**src/rtl/svc_pkg.sv**
```systemverilog
// Shared types and default phase constants for the service-gate sequencer.
// Optional monitor outputs are enabled in the top with SVC_MONITOR_EN.
package svc_pkg;

  localparam int unsigned NPHASE_DEF = 4;
  localparam int unsigned PH_W_DEF   = $clog2(NPHASE_DEF);

  typedef logic [PH_W_DEF-1:0] phase_t;

  localparam int unsigned RT_PH_DEF  = 1;
  localparam int unsigned CLR_PH_DEF = 2;
  localparam int unsigned WT_PH_DEF  = 3;

  typedef enum logic {
    IDLE = 1'b0,
    RUN  = 1'b1
  } state_e;

endpackage

```
**src/rtl/svc_addr_decode.sv**
```systemverilog
// One-hot decoder from a register index to NREG select lines; indices at or
// beyond NREG decode to all zeros.
module svc_addr_decode
  import svc_pkg::*;
#(
  parameter int unsigned ADDR_W = 3,
  parameter int unsigned NREG   = 8
) (
  input  logic [ADDR_W-1:0] addr_i,
  input  logic              en_i,
  output logic [NREG-1:0]   dec_o
);

  always_comb begin
    dec_o = '0;
    for (int unsigned i = 0; i < NREG; i++) begin
      if (en_i && (32'(addr_i) == i)) begin
        dec_o[i] = 1'b1;
      end
    end
  end

endmodule

```
**src/rtl/svc_gate_sequencer.sv**
```systemverilog
// Sequences one register-transfer command per memory cycle into read, clear and
// write gates plus the carry-in flip-flop. Define SVC_MONITOR_EN for monitor taps.
module svc_gate_sequencer
  import svc_pkg::*;
#(
  parameter int unsigned NREG   = 8,
  parameter int unsigned ADDR_W = 3,
  parameter int unsigned NPHASE = NPHASE_DEF,
  parameter int unsigned RT_PH  = RT_PH_DEF,
  parameter int unsigned CLR_PH = CLR_PH_DEF,
  parameter int unsigned WT_PH  = WT_PH_DEF,
  parameter int unsigned U_IDX  = 7
) (
  input  logic                       SIM_CLK,
  input  logic                       SIM_RST,
  input  logic                       cmd_valid,
  output logic                       cmd_ready,
  input  logic [NREG-1:0]            cmd_rd,
  input  logic [NREG-1:0]            cmd_wr,
  input  logic                       cmd_sc,
  input  logic                       cmd_sc_wr,
  input  logic [ADDR_W-1:0]          cmd_addr,
  input  logic                       cmd_ci,
  output logic [NREG-1:0]            rd_gate_n,
  output logic [NREG-1:0]            clr_gate,
  output logic [NREG-1:0]            wr_gate_n,
  output logic                       ci01_n,
  output logic [$clog2(NPHASE)-1:0]  phase,
  output logic                       busy,
  output logic                       cyc_done
`ifdef SVC_MONITOR_EN
  ,
  output logic [NREG-1:0]            mon_rd,
  output logic [NREG-1:0]            mon_wr,
  output logic                       mon_ci
`endif
);

  localparam int unsigned     PH_W   = $clog2(NPHASE);
  localparam logic [PH_W-1:0] LAST   = PH_W'(NPHASE - 1);
  localparam logic [NREG-1:0] U_MASK = NREG'(1) << U_IDX;

  state_e          state_q, state_d;
  logic [PH_W-1:0] phase_q, phase_d;
  logic [NREG-1:0] rdm_q, rdm_d, wrm_q, wrm_d;
  logic            ci_q, ci_d;
  logic [NREG-1:0] rd_gate_n_q, rd_gate_n_d;
  logic [NREG-1:0] clr_gate_q, clr_gate_d;
  logic [NREG-1:0] wr_gate_n_q, wr_gate_n_d;
  logic            ci01_n_q, ci01_n_d;
  logic            busy_q, busy_d;
  logic            cyc_done_q, cyc_done_d;
  logic            run_d;
  logic [NREG-1:0] sc_dec;
  logic            accept;
`ifdef SVC_MONITOR_EN
  logic [NREG-1:0] mon_rd_q, mon_rd_d, mon_wr_q, mon_wr_d;
`endif

  svc_addr_decode #(
    .ADDR_W (ADDR_W),
    .NREG   (NREG)
  ) u_addr_decode (
    .addr_i (cmd_addr),
    .en_i   (cmd_sc),
    .dec_o  (sc_dec)
  );

  // Ready on the last phase lets the next command start without a bubble.
  assign cmd_ready = !SIM_RST && ((state_q == IDLE) || (phase_q == LAST));
  assign accept    = cmd_valid && cmd_ready;

  always_comb begin
    state_d  = state_q;
    phase_d  = phase_q;
    rdm_d    = rdm_q;
    wrm_d    = wrm_q;
    ci_d     = ci_q;
    ci01_n_d = ci01_n_q;

    case (state_q)
      IDLE: begin
        if (accept) begin
          state_d = RUN;
          phase_d = '0;
        end
      end
      RUN: begin
        if (phase_q == LAST) begin
          phase_d = '0;
          if (!accept) state_d = IDLE;
        end else begin
          phase_d = phase_q + PH_W'(1);
        end
      end
    endcase

    if (accept) begin
      rdm_d = cmd_rd | (cmd_sc_wr ? '0 : sc_dec);
      wrm_d = cmd_wr | (cmd_sc_wr ? sc_dec : '0);
      ci_d  = cmd_ci;
    end

    // Gates are registered so they line up with the phase they belong to.
    run_d       = (state_d == RUN);
    rd_gate_n_d = (run_d && (phase_d == PH_W'(RT_PH)))  ? ~rdm_d : '1;
    clr_gate_d  = (run_d && (phase_d == PH_W'(CLR_PH))) ?  wrm_d : '0;
    wr_gate_n_d = (run_d && (phase_d == PH_W'(WT_PH)))  ? ~wrm_d : '1;
    busy_d      = run_d;
    cyc_done_d  = run_d && (phase_d == LAST);

    if (|(clr_gate_q & U_MASK)) ci01_n_d = 1'b1;
    if ((state_q == RUN) && (phase_q == PH_W'(WT_PH)) && ci_q) ci01_n_d = 1'b0;

`ifdef SVC_MONITOR_EN
    mon_rd_d = ~rd_gate_n_q;
    mon_wr_d = ~wr_gate_n_q;
`endif
  end

  always_ff @(posedge SIM_CLK) begin
    if (SIM_RST) begin
      state_q     <= IDLE;
      phase_q     <= '0;
      rdm_q       <= '0;
      wrm_q       <= '0;
      ci_q        <= 1'b0;
      rd_gate_n_q <= '1;
      clr_gate_q  <= '0;
      wr_gate_n_q <= '1;
      ci01_n_q    <= 1'b1;
      busy_q      <= 1'b0;
      cyc_done_q  <= 1'b0;
`ifdef SVC_MONITOR_EN
      mon_rd_q    <= '0;
      mon_wr_q    <= '0;
`endif
    end else begin
      state_q     <= state_d;
      phase_q     <= phase_d;
      rdm_q       <= rdm_d;
      wrm_q       <= wrm_d;
      ci_q        <= ci_d;
      rd_gate_n_q <= rd_gate_n_d;
      clr_gate_q  <= clr_gate_d;
      wr_gate_n_q <= wr_gate_n_d;
      ci01_n_q    <= ci01_n_d;
      busy_q      <= busy_d;
      cyc_done_q  <= cyc_done_d;
`ifdef SVC_MONITOR_EN
      mon_rd_q    <= mon_rd_d;
      mon_wr_q    <= mon_wr_d;
`endif
    end
  end

  assign rd_gate_n = rd_gate_n_q;
  assign clr_gate  = clr_gate_q;
  assign wr_gate_n = wr_gate_n_q;
  assign ci01_n    = ci01_n_q;
  assign phase     = phase_q;
  assign busy      = busy_q;
  assign cyc_done  = cyc_done_q;
`ifdef SVC_MONITOR_EN
  assign mon_rd    = mon_rd_q;
  assign mon_wr    = mon_wr_q;
  assign mon_ci    = ~ci01_n_q;
`endif

endmodule
```
**config.mk**
```make
export PLATFORM = asap7
export DESIGN_NAME = svc_gate_sequencer
export DESIGN_NICKNAME = d
export VERILOG_FILES = /design/src/rtl/svc_pkg.sv /design/src/rtl/svc_addr_decode.sv /design/src/rtl/svc_gate_sequencer.sv
export SDC_FILE = /design/constraint.sdc
export NUM_CORES = 1
export LEC_CHECK = 0
export CORE_MARGIN = 1
export CORE_UTILIZATION = 45
export CORNER = TC
export CTS_CLUSTER_DIAMETER = 40
export CTS_CLUSTER_SIZE = 8
export DETAILED_ROUTE_END_ITERATION = 10
export DONT_BUFFER_PORTS = 1
export GPL_TIMING_DRIVEN = 0
export PLACE_DENSITY = 0.65
export SLEW_MARGIN = 20
export SYNTH_ARGS = -nofsm -noshare
export SYNTH_HDL_FRONTEND = slang
export SYNTH_SLANG_ARGS = --single-unit
```
**constraint.sdc**
```tcl
# times in ps, capacitances in fF
create_clock -name SIM_CLK -period 280 [get_ports SIM_CLK]
set_clock_uncertainty 20 [all_clocks]
set_input_delay 28 -clock SIM_CLK [delete_from_list [all_inputs] [get_ports SIM_CLK]]
set_output_delay 28 -clock SIM_CLK [all_outputs]
set_load 1 [all_outputs]
```
### Word-level counts from Yosys, hierarchy flattened

Cells that the tools add are included.

* $add $sub $neg: 1
* equal/unequal tests: 11
* multiplexer cells: 20
* bitwise operators: 8
* reduce and logical (&&, ||, !) cells: 22

Operators by type and width (count)
* $mux W8: 4
* $not A8 Y8: 2
* $or A8 B8 Y8: 2
* $logic_and A1 B1 Y1: 15
* $eq A3 B3 Y1 const B: 4
* $mux W1: 12
* $eq A2 B2 Y1 const B: 3
* $eq A3 B2 Y1 const B: 2
* $reduce_or A2 Y1: 3
* $mux W2: 2
* $not A1 Y1: 4
* $pmux W2 S2: 1
* $eq A3 B1 Y1 const B: 1
* $logic_not A3 Y1: 1
* $add A2 B1 Y2 const B: 1
* $eq A2 B1 Y1 const B: 1
* $pmux W1 S2: 1
* $reduce_bool A2 Y1: 1
* $logic_not A1 Y1: 1
* $logic_or A1 B1 Y1: 1

* flip-flop bits (word level): 46
* bits of input ports: 25
* output and inout port bits: 30
* logic and storage cells: 72

### Longest topological paths before layout

Gate-level depths: netlist of the first run.

* depth after elaboration: 10
* gate-level depth with buffers: 5
* depth with buffers taken out: 4

### Cells and area by module

A second synthesis of the first run with hierarchy kept.

* cells, all modules: 190
* area, all modules: 25.748 um^2

Modules (own cells, without submodules)
* svc_gate_sequencer: instances 1, cells an instance 178, area each 24.582 um^2, sequential area each 13.414 um^2
* svc_addr_decode: instances 1, cells an instance 12, area each 1.166 um^2, sequential area each 0.000 um^2

### Worst setup path after synthesis of the first run

No wires, ideal clock.

* path type: reg2reg
* from: register busy (netlist name)
* to: register wrm_q[7]
* setup time: 20.2 ps
* data arrival time: 197.0 ps
* required time: 239.8 ps
* path slack: 42.8 ps
* stages on the path, launching flop included: 6
* path buffers: 1
* clock period less this slack: 237.2 ps
* path through: DFFHQNx1 INVx4 AO211x2 BUFx6f OR3x1 AND3x2

RTL lines
* end signal, assigned: line svc_gate_sequencer.sv:142 `wrm_q <= wrm_d;`
* end, declared: line svc_gate_sequencer.sv:45 `logic [NREG-1:0] rdm_q, rdm_d, wrm_q, wrm_d;`

### Worst setup path in the final report of the first run

* from: register phase_q[0], in the netlist phase[0]
* to: register rdm_q[4]

* cells in the longest elaborated chain, start to end: 5

Ends and longest elaborated chain
* start, declared: line svc_gate_sequencer.sv:44 `logic [PH_W-1:0] phase_q, phase_d;`
* start signal, assigned: line svc_gate_sequencer.sv:140 `phase_q <= phase_d;`
* $eq A2 B2 Y1: line svc_gate_sequencer.sv:70 `assign cmd_ready = !SIM_RST && ((state_q == IDLE) || (phase_q == LAST));`
* $logic_or A1 B1 Y1: line svc_gate_sequencer.sv:70
* $logic_and A1 B1 Y1: line svc_gate_sequencer.sv:70
* $logic_and A1 B1 Y1: line svc_gate_sequencer.sv:71 `assign accept = cmd_valid && cmd_ready;`
* $mux W8: line svc_gate_sequencer.sv:98 `if (accept) begin`
* end signal, assigned: line svc_gate_sequencer.sv:141 `rdm_q <= rdm_d;`
* end, declared: line svc_gate_sequencer.sv:45

Every way passes these cells.
A chain may end at the register's enable or synchronous reset.

==> results.md, run 1 <==
* Count of final hold-check violations at 0
* R2R Setup Slk at 8 ps
* Synth warnings at 1
* Top Ports at 55
* Maximum number of pins on one net before global-route repair at 16
* Antenna cells at 0
* Worst-case reg-to-reg path depth at 7
* Worst-path clk slew at about 43 ps
* Dominant synthesized flop cell: DFFHQNx1
* Worst skew pair latency at 56 ps
* M3 WL at 228 um
* Final Routed Wirelength at just over 500 um
* Min-Delay Endpoint: ci01_n
* Vias post-DR at 1914
* DP Area at approximately 29 um2
* Die Y-Extent at about 9.8 um
* CTS tree: built
* Vias per inst at about 6
* Final cycle utilization of the critical path at 0.972
* Initial Util at 0.469
* Synth-to-Final Area Change at 21.6%
* Max rail drop VDD at approximately 0.0032 V
* Max-slew headroom at 0.799
* Worst r2r src: phase[0]
* Most numerous cell in the Yosys netlist: DFFHQNx1
* Die area at about 96 um2
* CP required at 306 ps
* Pins Over Slew Limit at 0
* Maximum fanout along the worst path at 10
* Buffers added on ports at 0
* Vias in the first global route at roughly 1.9k
* Htree depth at 2
* Setup Slack @ Placement at 28.8 ps
* Cell area after synthesis at approximately 27 um2
* Maximum buffer depth of the clock tree at 2
* WL M4 at 46 um
* Setup_tns at 0 ps
* Top cell type's share of synthesized area at 0.490
* Hold Crit Start: SIM_RST
* 1st-iter DRT viols at 24
* Drt wl/cell at around 1.6 um
* Number of fill cells at around 300
* Routed Antenna Nets at 0
* Hold path depth at 3
* Worst-margin pin slew at ~64 ps
* Startpoint types: flop
* Layout cell share with drive strength beyond 1 at 0.367
* Core area at 58.4 um2
* First-pass DRT Iterations at 3
* Run status: finished clean
* Final nets at between 200 and 300
* Minimum clock period at between 200 and 300 ps
* P_leak at approximately 0.028 uW
* Post-synth ARST share at 0
* Final setup violation count at 0
* Critical path class: reg2reg
* FP Rows at 28
* Overall power at around 340 uW
* Sequential share of the synthesized area at 0.490
* Register area at 13.4 um2
* # clock sinks at 46
* Final Util at 0.570
* RSZ-0062 raised after global routing: no
* Library cells used by synthesis at 27
* Final WS setup at about 7.9 ps
* Worst setup EP type: flop
* Syn nets at 226
* Synthesized flop and latch total at 46
* Max cap viols at 0
* Syn_area_per_cell at roughly 0.14 um2
* Critical register-to-register path endpoint: rdm_q[4]
* Global-route congestion overflow total at 0
* Root Driver: BUFx2
* Power per Cell Area at 10300 nW/um2
* Wire length of the first global-routing pass at 829 um
* Design area at 33.3 um2
* Cells after synthesis at between 200 and 250
* Top post-synthesis cells by count: DFFHQNx1, INVx1, AO21x1
* WP data arrival at ~300 ps
* M2 WL at between 200 and 250 um
* Routability cong. at slightly above 0.5
* Worst min path class: in2reg
* Area contributors post-synth: DFFHQNx1, AO21x1, INVx1, AND5x1, AND3x2
* Overall routing resource usage at 0.0664
* Die Wd at 9.80 um
* Multi-input logic area at roughly 11 um2
* Fmax at ~3.7 GHz
* CTS Buf Count at 5
* Synth area leader: DFFHQNx1
* Post-DP HPWL at between 300 and 400 um
* # DRC at 0
[worst max path at each step]
stage             start       end  slack (ps)  cells past startpoint
2_1_floorplan      busy  wrm_q[7]          43                      5
3_3_place_gp       busy  wrm_q[3]          33                      5
3_5_place_dp       busy  wrm_q[3]          29                      5
4_1_cts            busy  rdm_q[0]           7                      7
5_1_grt        phase[0]  rdm_q[4]         0.8                      7
6_report       phase[0]  rdm_q[4]           8                      7
[layout make-up]
cell class / count / share of cell area
Inverter: 37 / 0.0504
Sequential cell: 46 / 0.404
Clock inverter: 3 / 0.00745
Timing Repair Buffer: 50 / 0.110
Tap cell: 56 / 0.0491
Multi-Input combinational cell: 104 / 0.323
Buffer: 14 / 0.0456
Clock buffer: 5 / 0.0110
[per-stage QoR]
stage	hold WS, ps	std cells
floorplan	18.8	201
global placement	19.1	257
detailed placement	19.3	257
CTS	0.613	312
global route	0.0972	315
finish	1.45	315
[sequential cells by signal, indices dropped and copies added, names as in the netlist]
register	flops
rdm_q	8
ci01_n	1
busy	1
phase	2
rd_gate_n	8
clr_gate	8
ci_q	1
cyc_done	1
wrm_q	8
wr_gate_n	8
[worst max-delay path, cell delays in order, from the launching register on]
cell and delay [ps]:
DFFHQNx1 75, OR2x2 33, AO211x2 37, BUFx6f 27
NOR2x1 12, BUFx2 20, AOI221x1 15, BUFx2 22
[placed cells by master, fill, tap and decap left out]
cell / netlist / final
BUFx2: 6 / 60
AND3x2: 12 / 12
BUFx6f: 3 / 3
DFFHQNx1: 46 / 45
OR3x1: 12 / 12
NOR2x1: 4 / 4
AND5x1: 12 / 12
AOI21x1: 9 / 9
AO21x2: 1 / 1
INVx2: 1 / 1
OR4x1: 6 / 6
BUFx12f: 1 / 1
OA211x2: 1 / 1
OA21x2: 2 / 2
BUFx3: 3 / 4
AND3x1: 1 / 1
AO211x2: 1 / 1
NAND2x1: 14 / 14
OR2x2: 1 / 1
AO21x1: 19 / 19
OR5x1: 2 / 2
AND2x2: 2 / 2
INVx1: 35 / 35
INVx3: 0 / 2
INVx5: 0 / 1
BUFx4f: 1 / 1
AOI221x1: 4 / 4
INVx4: 1 / 1
DFFHQNx2: 0 / 1
OAI21x1: 1 / 1
[layer usage]
metal	share of wire	vias to the layer above	GRT usage
M4	0.090	32	0.0297
M3	0.45	123	0.123
M5	0.057	0	0.0306
M1	-	792	-
M6	0	0	0
M2	0.40	967	0.142
M7	0	-	0
[kinds of logic (layout without fill, tap and decap cells)]
family | count (synthesis) | after routing | synth area share
AOI/OAI and AO/OA | 38 | 38 | 0.157
buffers and inverters | 51 | 109 | 0.117
DFF | 46 | 46 | 0.490
and+or+nand+nor | 66 | 66 | 0.236
[where the power goes]
group          internal [uW]  switching, uW
clock network           23.8           65.1
logic                   24.5           22.6
registers                202           6.26
[what timing repair did]
item                       CTS  global route
hold endpoints to repair    22             2
gates resized for setup      0             1
setup buffers                0             1
setup endpoints to repair    0             3
hold buffers                47             2
No activity file was read; power rests on OpenSTA's default activity.
==> inputs of run 2 (changes only) <==
Settings changed: CELL_PAD_IN_SITES_DETAIL_PLACEMENT set to 1, CELL_PAD_IN_SITES_GLOBAL_PLACEMENT set to 1, PLACE_DENSITY 0.65 to 0.79.
Clock period 280 ps to 300 ps, I/O delays scaled along.
==> run 2 against run 1 <==
Final area decreased by 0.92%. Clock power increased by 12%. Global-route usage increased by 0.72 points. Sequential power decreased by 7%. First-iteration DRC count increased by 100%.
==> results.md, run 2 (synthesis results as in run 1) <==
* Run status: finished clean (unchanged)
* Final cycle utilization of the critical path at 0.931 (was 0.972)
* Drt wl/cell at 1.80 um (was 1.62 um)
* Antenna cells at 0 (unchanged)
* Final setup violation count at 0 (unchanged)
* Maximum fanout along the worst path at 10 (unchanged)
* Count of final hold-check violations at 0 (unchanged)
* Sequential Power Share at 0.577 (was 0.604)
* Wire length of the first global-routing pass at 901 um (was 829 um)
* Setup_tns at 0 ps (unchanged)
* Commonest non-fill, non-tap cell in the layout: BUFx2 (unchanged)
* Global-route congestion overflow total at 0 (unchanged)
* Maximum buffer depth of the clock tree at 2 (unchanged)
* Setup Slack @ Placement at 47.7 ps (was 28.8 ps)
* Clock power frac at 0.295 (was 0.258)
* Inst Count DP at 257 (unchanged)
* # DRC at 0 (unchanged)
* Root Driver: BUFx2 (unchanged)
* Pins Over Slew Limit at 0 (unchanged)
* Die Wd at 9.80 um (unchanged)
* Worst min path class: in2reg (unchanged)
* Worst-path clk slew at 40 ps (was 43 ps)
* First-pass DRT Iterations at 4 (was 3)
* Final Util at 0.565 (was 0.570)
* # clock sinks at 46 (unchanged)
* Commonest non-fill, non-tap cells in the layout: BUFx2, DFFHQNx1, INVx1 (unchanged)
* Int Power at 255 uW (was 250 uW)
* Post-DP HPWL at 410 um (was 379 um)
* WP data arrival at 302 ps (was 299 ps)
* Initial Util at 0.469 (unchanged)
* Worst setup EP type: flop (unchanged)
* Max-slew headroom at 0.784 (was 0.799)
* CP required at 323 ps (was 306 ps)
* Core area at 58.4 um2 (unchanged)
* Vias in the first global route at 1921 (was 1884)
* Vias post-DR at 1896 (was 1914)
* Final Routed Wirelength at 555 um (was 509 um)
* Final nets at 277 (was 283)
* FP Rows at 28 (unchanged)
* Synth-to-Final Area Change at 20.5% (was 21.6%)
* Critical path class: reg2reg (unchanged)
* Startpoint types: flop (unchanged)
* Routability cong. at 0.522 (was 0.510)
* Max cap viols at 0 (unchanged)
* Final WS setup at 20.7 ps (was 7.91 ps)
* Power per Cell Area at 10200 nW/um2 (was 10300 nW/um2)
* Gate power share at 0.128 (was 0.137)
* Vias per inst at 6.16 (was 6.08)
* Final instance count without filler cells at 308 (was 315)
* RSZ-0062 raised after global routing: no (unchanged)
* Top Ports at 55 (unchanged)
* Minimum clock period at 279 ps (was 272 ps)
* Fmax at 3.58 GHz (was 3.68 GHz)
* Worst-margin pin slew at 69.0 ps (was 64.4 ps)
* Max rail drop VDD at 0.00294 V (was 0.00320 V)
* Sw Ratio at 0.242 (was 0.273)
* Worst skew pair latency at 55 ps (was 56 ps)
* Maximum number of pins on one net before global-route repair at 14 (was 16)
* Htree depth at 2 (unchanged)
* 1st-iter DRT viols at 49 (was 24)
* Hold slack at 3.16 ps (was 1.45 ps)
* Layout cell share with drive strength beyond 1 at 0.345 (was 0.367)
* Die Y-Extent at 9.80 um (unchanged)
* Overall routing resource usage at 0.0736 (was 0.0664)
* Buffers added on ports at 0 (unchanged)
* P_leak at 0.0278 uW (was 0.0281 uW)
* Net Switching at 81.7 uW (was 94.0 uW)
* Die area at 96.0 um2 (unchanged)
* CTS tree: built (unchanged)
* CTS resizes at 0 (unchanged)
* Routed Antenna Nets at 0 (unchanged)
* CTS Buf Count at 5 (unchanged)
* Post-CTS setup repair buffer count at 0 (unchanged)
## run 2: cell count changes in the layout (fill, tap and decap cells not counted)
cell | before | now
DFFHQNx1 | 45 | 46
INVx5 | 1 | 0
BUFx2 | 60 | 55
INVx3 | 2 | 0
BUFx10 | 0 | 2
DFFHQNx2 | 1 | 0
BUFx3 | 4 | 3
## run 2: cell type report
| type | instances | area (um2) |
|---|---|---|
| plain buffers | 14 | 1.52 |
| flip-flops and latches | 46 | 13.4 |
| multi-input cells | 104 | 10.7 |
| inverters | 37 | 1.68 |
| fillers | 420 | 25.4 |
| well taps | 56 | 1.63 |
| clock buffers | 7 | 0.773 |
| repair buffers | 44 | 3.21 |
## run 2: worst paths after layout
| kind | start | endpoint | slack (ps) | cells after the start |
|---|---|---|---|---|
| min reg2reg | wrm_q[0] | clr_gate[0] | 36 | 1 |
| min | SIM_RST | cyc_done | 3 | 4 |
| max | busy | rdm_q[4] | 21 | 7 |
| max reg2reg | busy | rdm_q[4] | 21 | 7 |
## run 2: critical path: stages, from the launching register on
cell,delay [ps]
DFFHQNx1,85
INVx4,23
AO211x2,41
BUFx6f,27
NOR2x1,12
BUFx2,20
AOI221x1,14
BUFx2,22
## run 2: power groups by stage
stage | registers, uW | clock network, uW | logic (uW)
finish | 194 | 99.4 | 43.2
global route | 195 | 105 | 45.2
CTS | 194 | 99.1 | 42.6
detailed placement | 202 | 0 | 33.4
global placement | 202 | 0 | 32.5
floorplan | 201 | 0 | 29.9
## run 2: metal layers
metal | GRT usage | vias to the layer above | wire length [um]
M1 | - | 779 | -
M2 | 0.159 | 964 | 222
M3 | 0.146 | 121 | 267
M4 | 0.0222 | 32 | 39
M5 | 0.0301 | 0 | 26
M6 | 0 | 0 | 0
M7 | 0 | - | 0
## run 2: what timing repair did
action | CTS | global route
endpoints found under the setup margin | 0 | 0
endpoints found under the hold margin | 22 | 1
hold buffers | 43 | 1
## run 2: through the flow
step | total power [uW] | instance area [um2]
after floorplan | 231 | 27.4
after global routing | 345 | 33.0
after CTS | 336 | 32.9
after detailed placement | 236 | 29.0
after global placement | 235 | 29.0
final | 337 | 33.0
==> inputs of run 3 (changes only) <==
Settings changed: CORE_ASPECT_RATIO set to 1.4, GPL_TIMING_DRIVEN 0 to not set, PLACE_DENSITY 0.79 to not set, PLACE_DENSITY_LB_ADDON set to 0.2.
==> run 3 against run 2 <==
Non-clock buffer count unchanged. Largest power group unchanged. First-iteration DRC count down 24%. Cell count up 3.6%. Core utilization up 0.83 points. Via count down 2.6%. Fmax down 4.3%. Combinational power down 6.0%. Final area up 1.2%. Register-to-register slack worse by 12 ps.
==> results.md, run 3 (synthesis results as in run 1) <==
* Critical register-to-register path endpoint: rdm_q[0] (was rdm_q[4])
* Crit-path max cell delay at 72 ps (was 85 ps)
* Drt wl/cell at 1.72 um (was 1.80 um)
* Max cap viols at 0 (unchanged)
* Maximum buffer depth of the clock tree at 2 (unchanged)
* Die Y-Extent at 11.2 um (was 9.80 um)
* Maximum fanout along the worst path at 58 (was 10)
* Setup_tns at 0 ps (unchanged)
* Worst-path clk slew at 41 ps (was 40 ps)
* Vias post-DR at 1847 (was 1896)
* Max rail drop VDD at 0.00285 V (was 0.00294 V)
* Count of final hold-check violations at 0 (unchanged)
* Fmax at 3.43 GHz (was 3.58 GHz)
* Commonest non-fill, non-tap cell in the layout: BUFx2 (unchanged)
* Maximum number of pins on one net before global-route repair at 59 (was 14)
* Crit-path slowest cell: DFFHQNx1 (unchanged)
* CTS Buf Count at 5 (unchanged)
* Min-Delay Endpoint: ci_q (was cyc_done)
* Final setup violation count at 0 (unchanged)
* Overall routing resource usage at 0.0718 (was 0.0736)
* Initial Util at 0.470 (was 0.469)
* Cell repeated most along the worst path: BUFx2 (unchanged)
* Routability cong. at 0.532 (was 0.522)
* Critical path class: reg2reg (unchanged)
* Number of fill cells at 430 (was 420)
* Hold path depth at 4 (unchanged)
* RSZ-0062 raised after global routing: no (unchanged)
* CTS tree: built (unchanged)
* Max-slew headroom at 0.660 (was 0.784)
* Run status: finished clean (unchanged)
* FP Rows at 33 (was 28)
* 1st-iter DRT viols at 37 (was 49)
* Hold Crit Start: cmd_ci (was SIM_RST)
* Htree depth at 2 (unchanged)
* Top Ports at 55 (unchanged)
* Buffers added on ports at 0 (unchanged)
* Worst skew pair latency at 55 ps (about the same)
* Vias per inst at 5.79 (was 6.16)
* Worst min path class: in2reg (unchanged)
* Antenna cells at 0 (unchanged)
* Vias in the first global route at 1934 (was 1921)
* CP required at 325 ps (was 323 ps)
* Final cycle utilization of the critical path at 0.973 (was 0.931)
* R2R Setup Slk at 8 ps (was 21 ps)
* Post-DP HPWL at 360 um (was 410 um)
* Final nets at 277 (unchanged)
* Final Util at 0.573 (was 0.565)
* # DRC at 0 (unchanged)
* Global-route congestion overflow total at 0 (unchanged)
* Wire length of the first global-routing pass at 893 um (was 901 um)
* Worst setup EP type: flop (unchanged)
* Worst-margin pin slew at 109 ps (was 69.0 ps)
* Routed Antenna Nets at 0 (unchanged)
* Die Wd at 8.59 um (was 9.80 um)
* Worst r2r src: phase[1] (was busy)
* Layout cell share with drive strength beyond 1 at 0.352 (was 0.345)
* Minimum clock period at 292 ps (was 279 ps)
* Setup Slack @ Placement at 32.2 ps (was 47.7 ps)
* P_leak at 0.0277 uW (was 0.0278 uW)
* Final WS setup at 8.21 ps (was 20.7 ps)
* Final Routed Wirelength at 548 um (was 555 um)
* Die area at 96.4 um2 (was 96.0 um2)
* CP cell instances: OR2x2 -> AO211x2 -> BUFx12f -> NOR2x1 -> BUFx2 -> AOI221x1 -> BUFx2 (was INVx4 -> AO211x2 -> BUFx6f -> NOR2x1 -> BUFx2 -> AOI221x1 -> BUFx2)
* Worst-case reg-to-reg path depth at 7 (unchanged)
* WP data arrival at 316 ps (was 302 ps)
* Power per Cell Area at 10900 nW/um2 (was 10200 nW/um2)
* Overall power at 362 uW (was 337 uW)
* Startpoint types: flop (unchanged)
* Root Driver: BUFx2 (unchanged)
* # clock sinks at 46 (unchanged)
* Commonest non-fill, non-tap cells in the layout: BUFx2, DFFHQNx1, INVx1 (unchanged)
* Pins Over Slew Limit at 0 (unchanged)
* First-pass DRT Iterations at 3 (was 4)
* Core area at 58.2 um2 (was 58.4 um2)
* Synth-to-Final Area Change at 22.0% (was 20.5%)
==> run 3: critical path: cells and delay by family (launching register included) <==
kind	cells	cell delay (ps)
buffers and inverters	3	75
flip-flops	1	72
AND/OR/NAND/NOR	2	52
AO/OA/AOI/OAI	2	46
==> run 3: worst max-delay path by stage <==
| stage | endpoint | slack [ps] | startpoint |
|---|---|---|---|
| 5_1_grt | rdm_q[0] | 0.4 | phase[1] |
| 3_3_place_gp | rdm_q[1] | 37 | busy |
| 4_1_cts | rdm_q[4] | 11 | busy |
| 6_report | rdm_q[0] | 8 | phase[1] |
| 3_5_place_dp | rdm_q[1] | 32 | busy |
| 2_1_floorplan | wrm_q[7] | 63 | busy |
==> run 3: per-layer routing <==
layer	track usage	vias to the layer above	wire length [um]
M7	0	-	0
M6	0	0	0
M5	0.0274	0	24
M4	0.0321	25	52
M3	0.150	106	273
M2	0.141	936	198
M1	-	780	-
==> run 3: where the power goes <==
part | internal [uW] | total [uW] | switching, uW
clock network | 69.9 | 128 | 57.6
logic | 21.0 | 40.6 | 19.6
registers | 188 | 194 | 5.47
==> run 3: area by class of cell <==
| type | count | area, um2 | share of cell area |
|---|---|---|---|
| sequential | 46 | 13.4 | 0.403 |
| multi-input combinational | 104 | 10.7 | 0.322 |
| timing repair buffer | 58 | 4.46 | 0.134 |
| tap | 66 | 1.92 | 0.0577 |
| inverter | 37 | 1.68 | 0.0503 |
| clock buffer | 8 | 1.12 | 0.0337 |
==> run 3: per-stage QoR <==
step / cells / instance area [um2] / hold WS, ps
after detailed placement: 254 / 28.0 / 10.4
after global routing: 319 / 33.4 / 0.379
after global placement: 254 / 28.0 / 9.98
final: 319 / 33.4 / 3.56
after floorplan: 201 / 27.4 / 20.8
after CTS: 315 / 33.0 / 0.280
==> run 3: timing repair <==
item                                   CTS  global route
setup buffers                            0             3
gates resized for setup                  0             2
hold buffers                            53             1
setup endpoints to repair                0            10
endpoints found under the hold margin   30             8
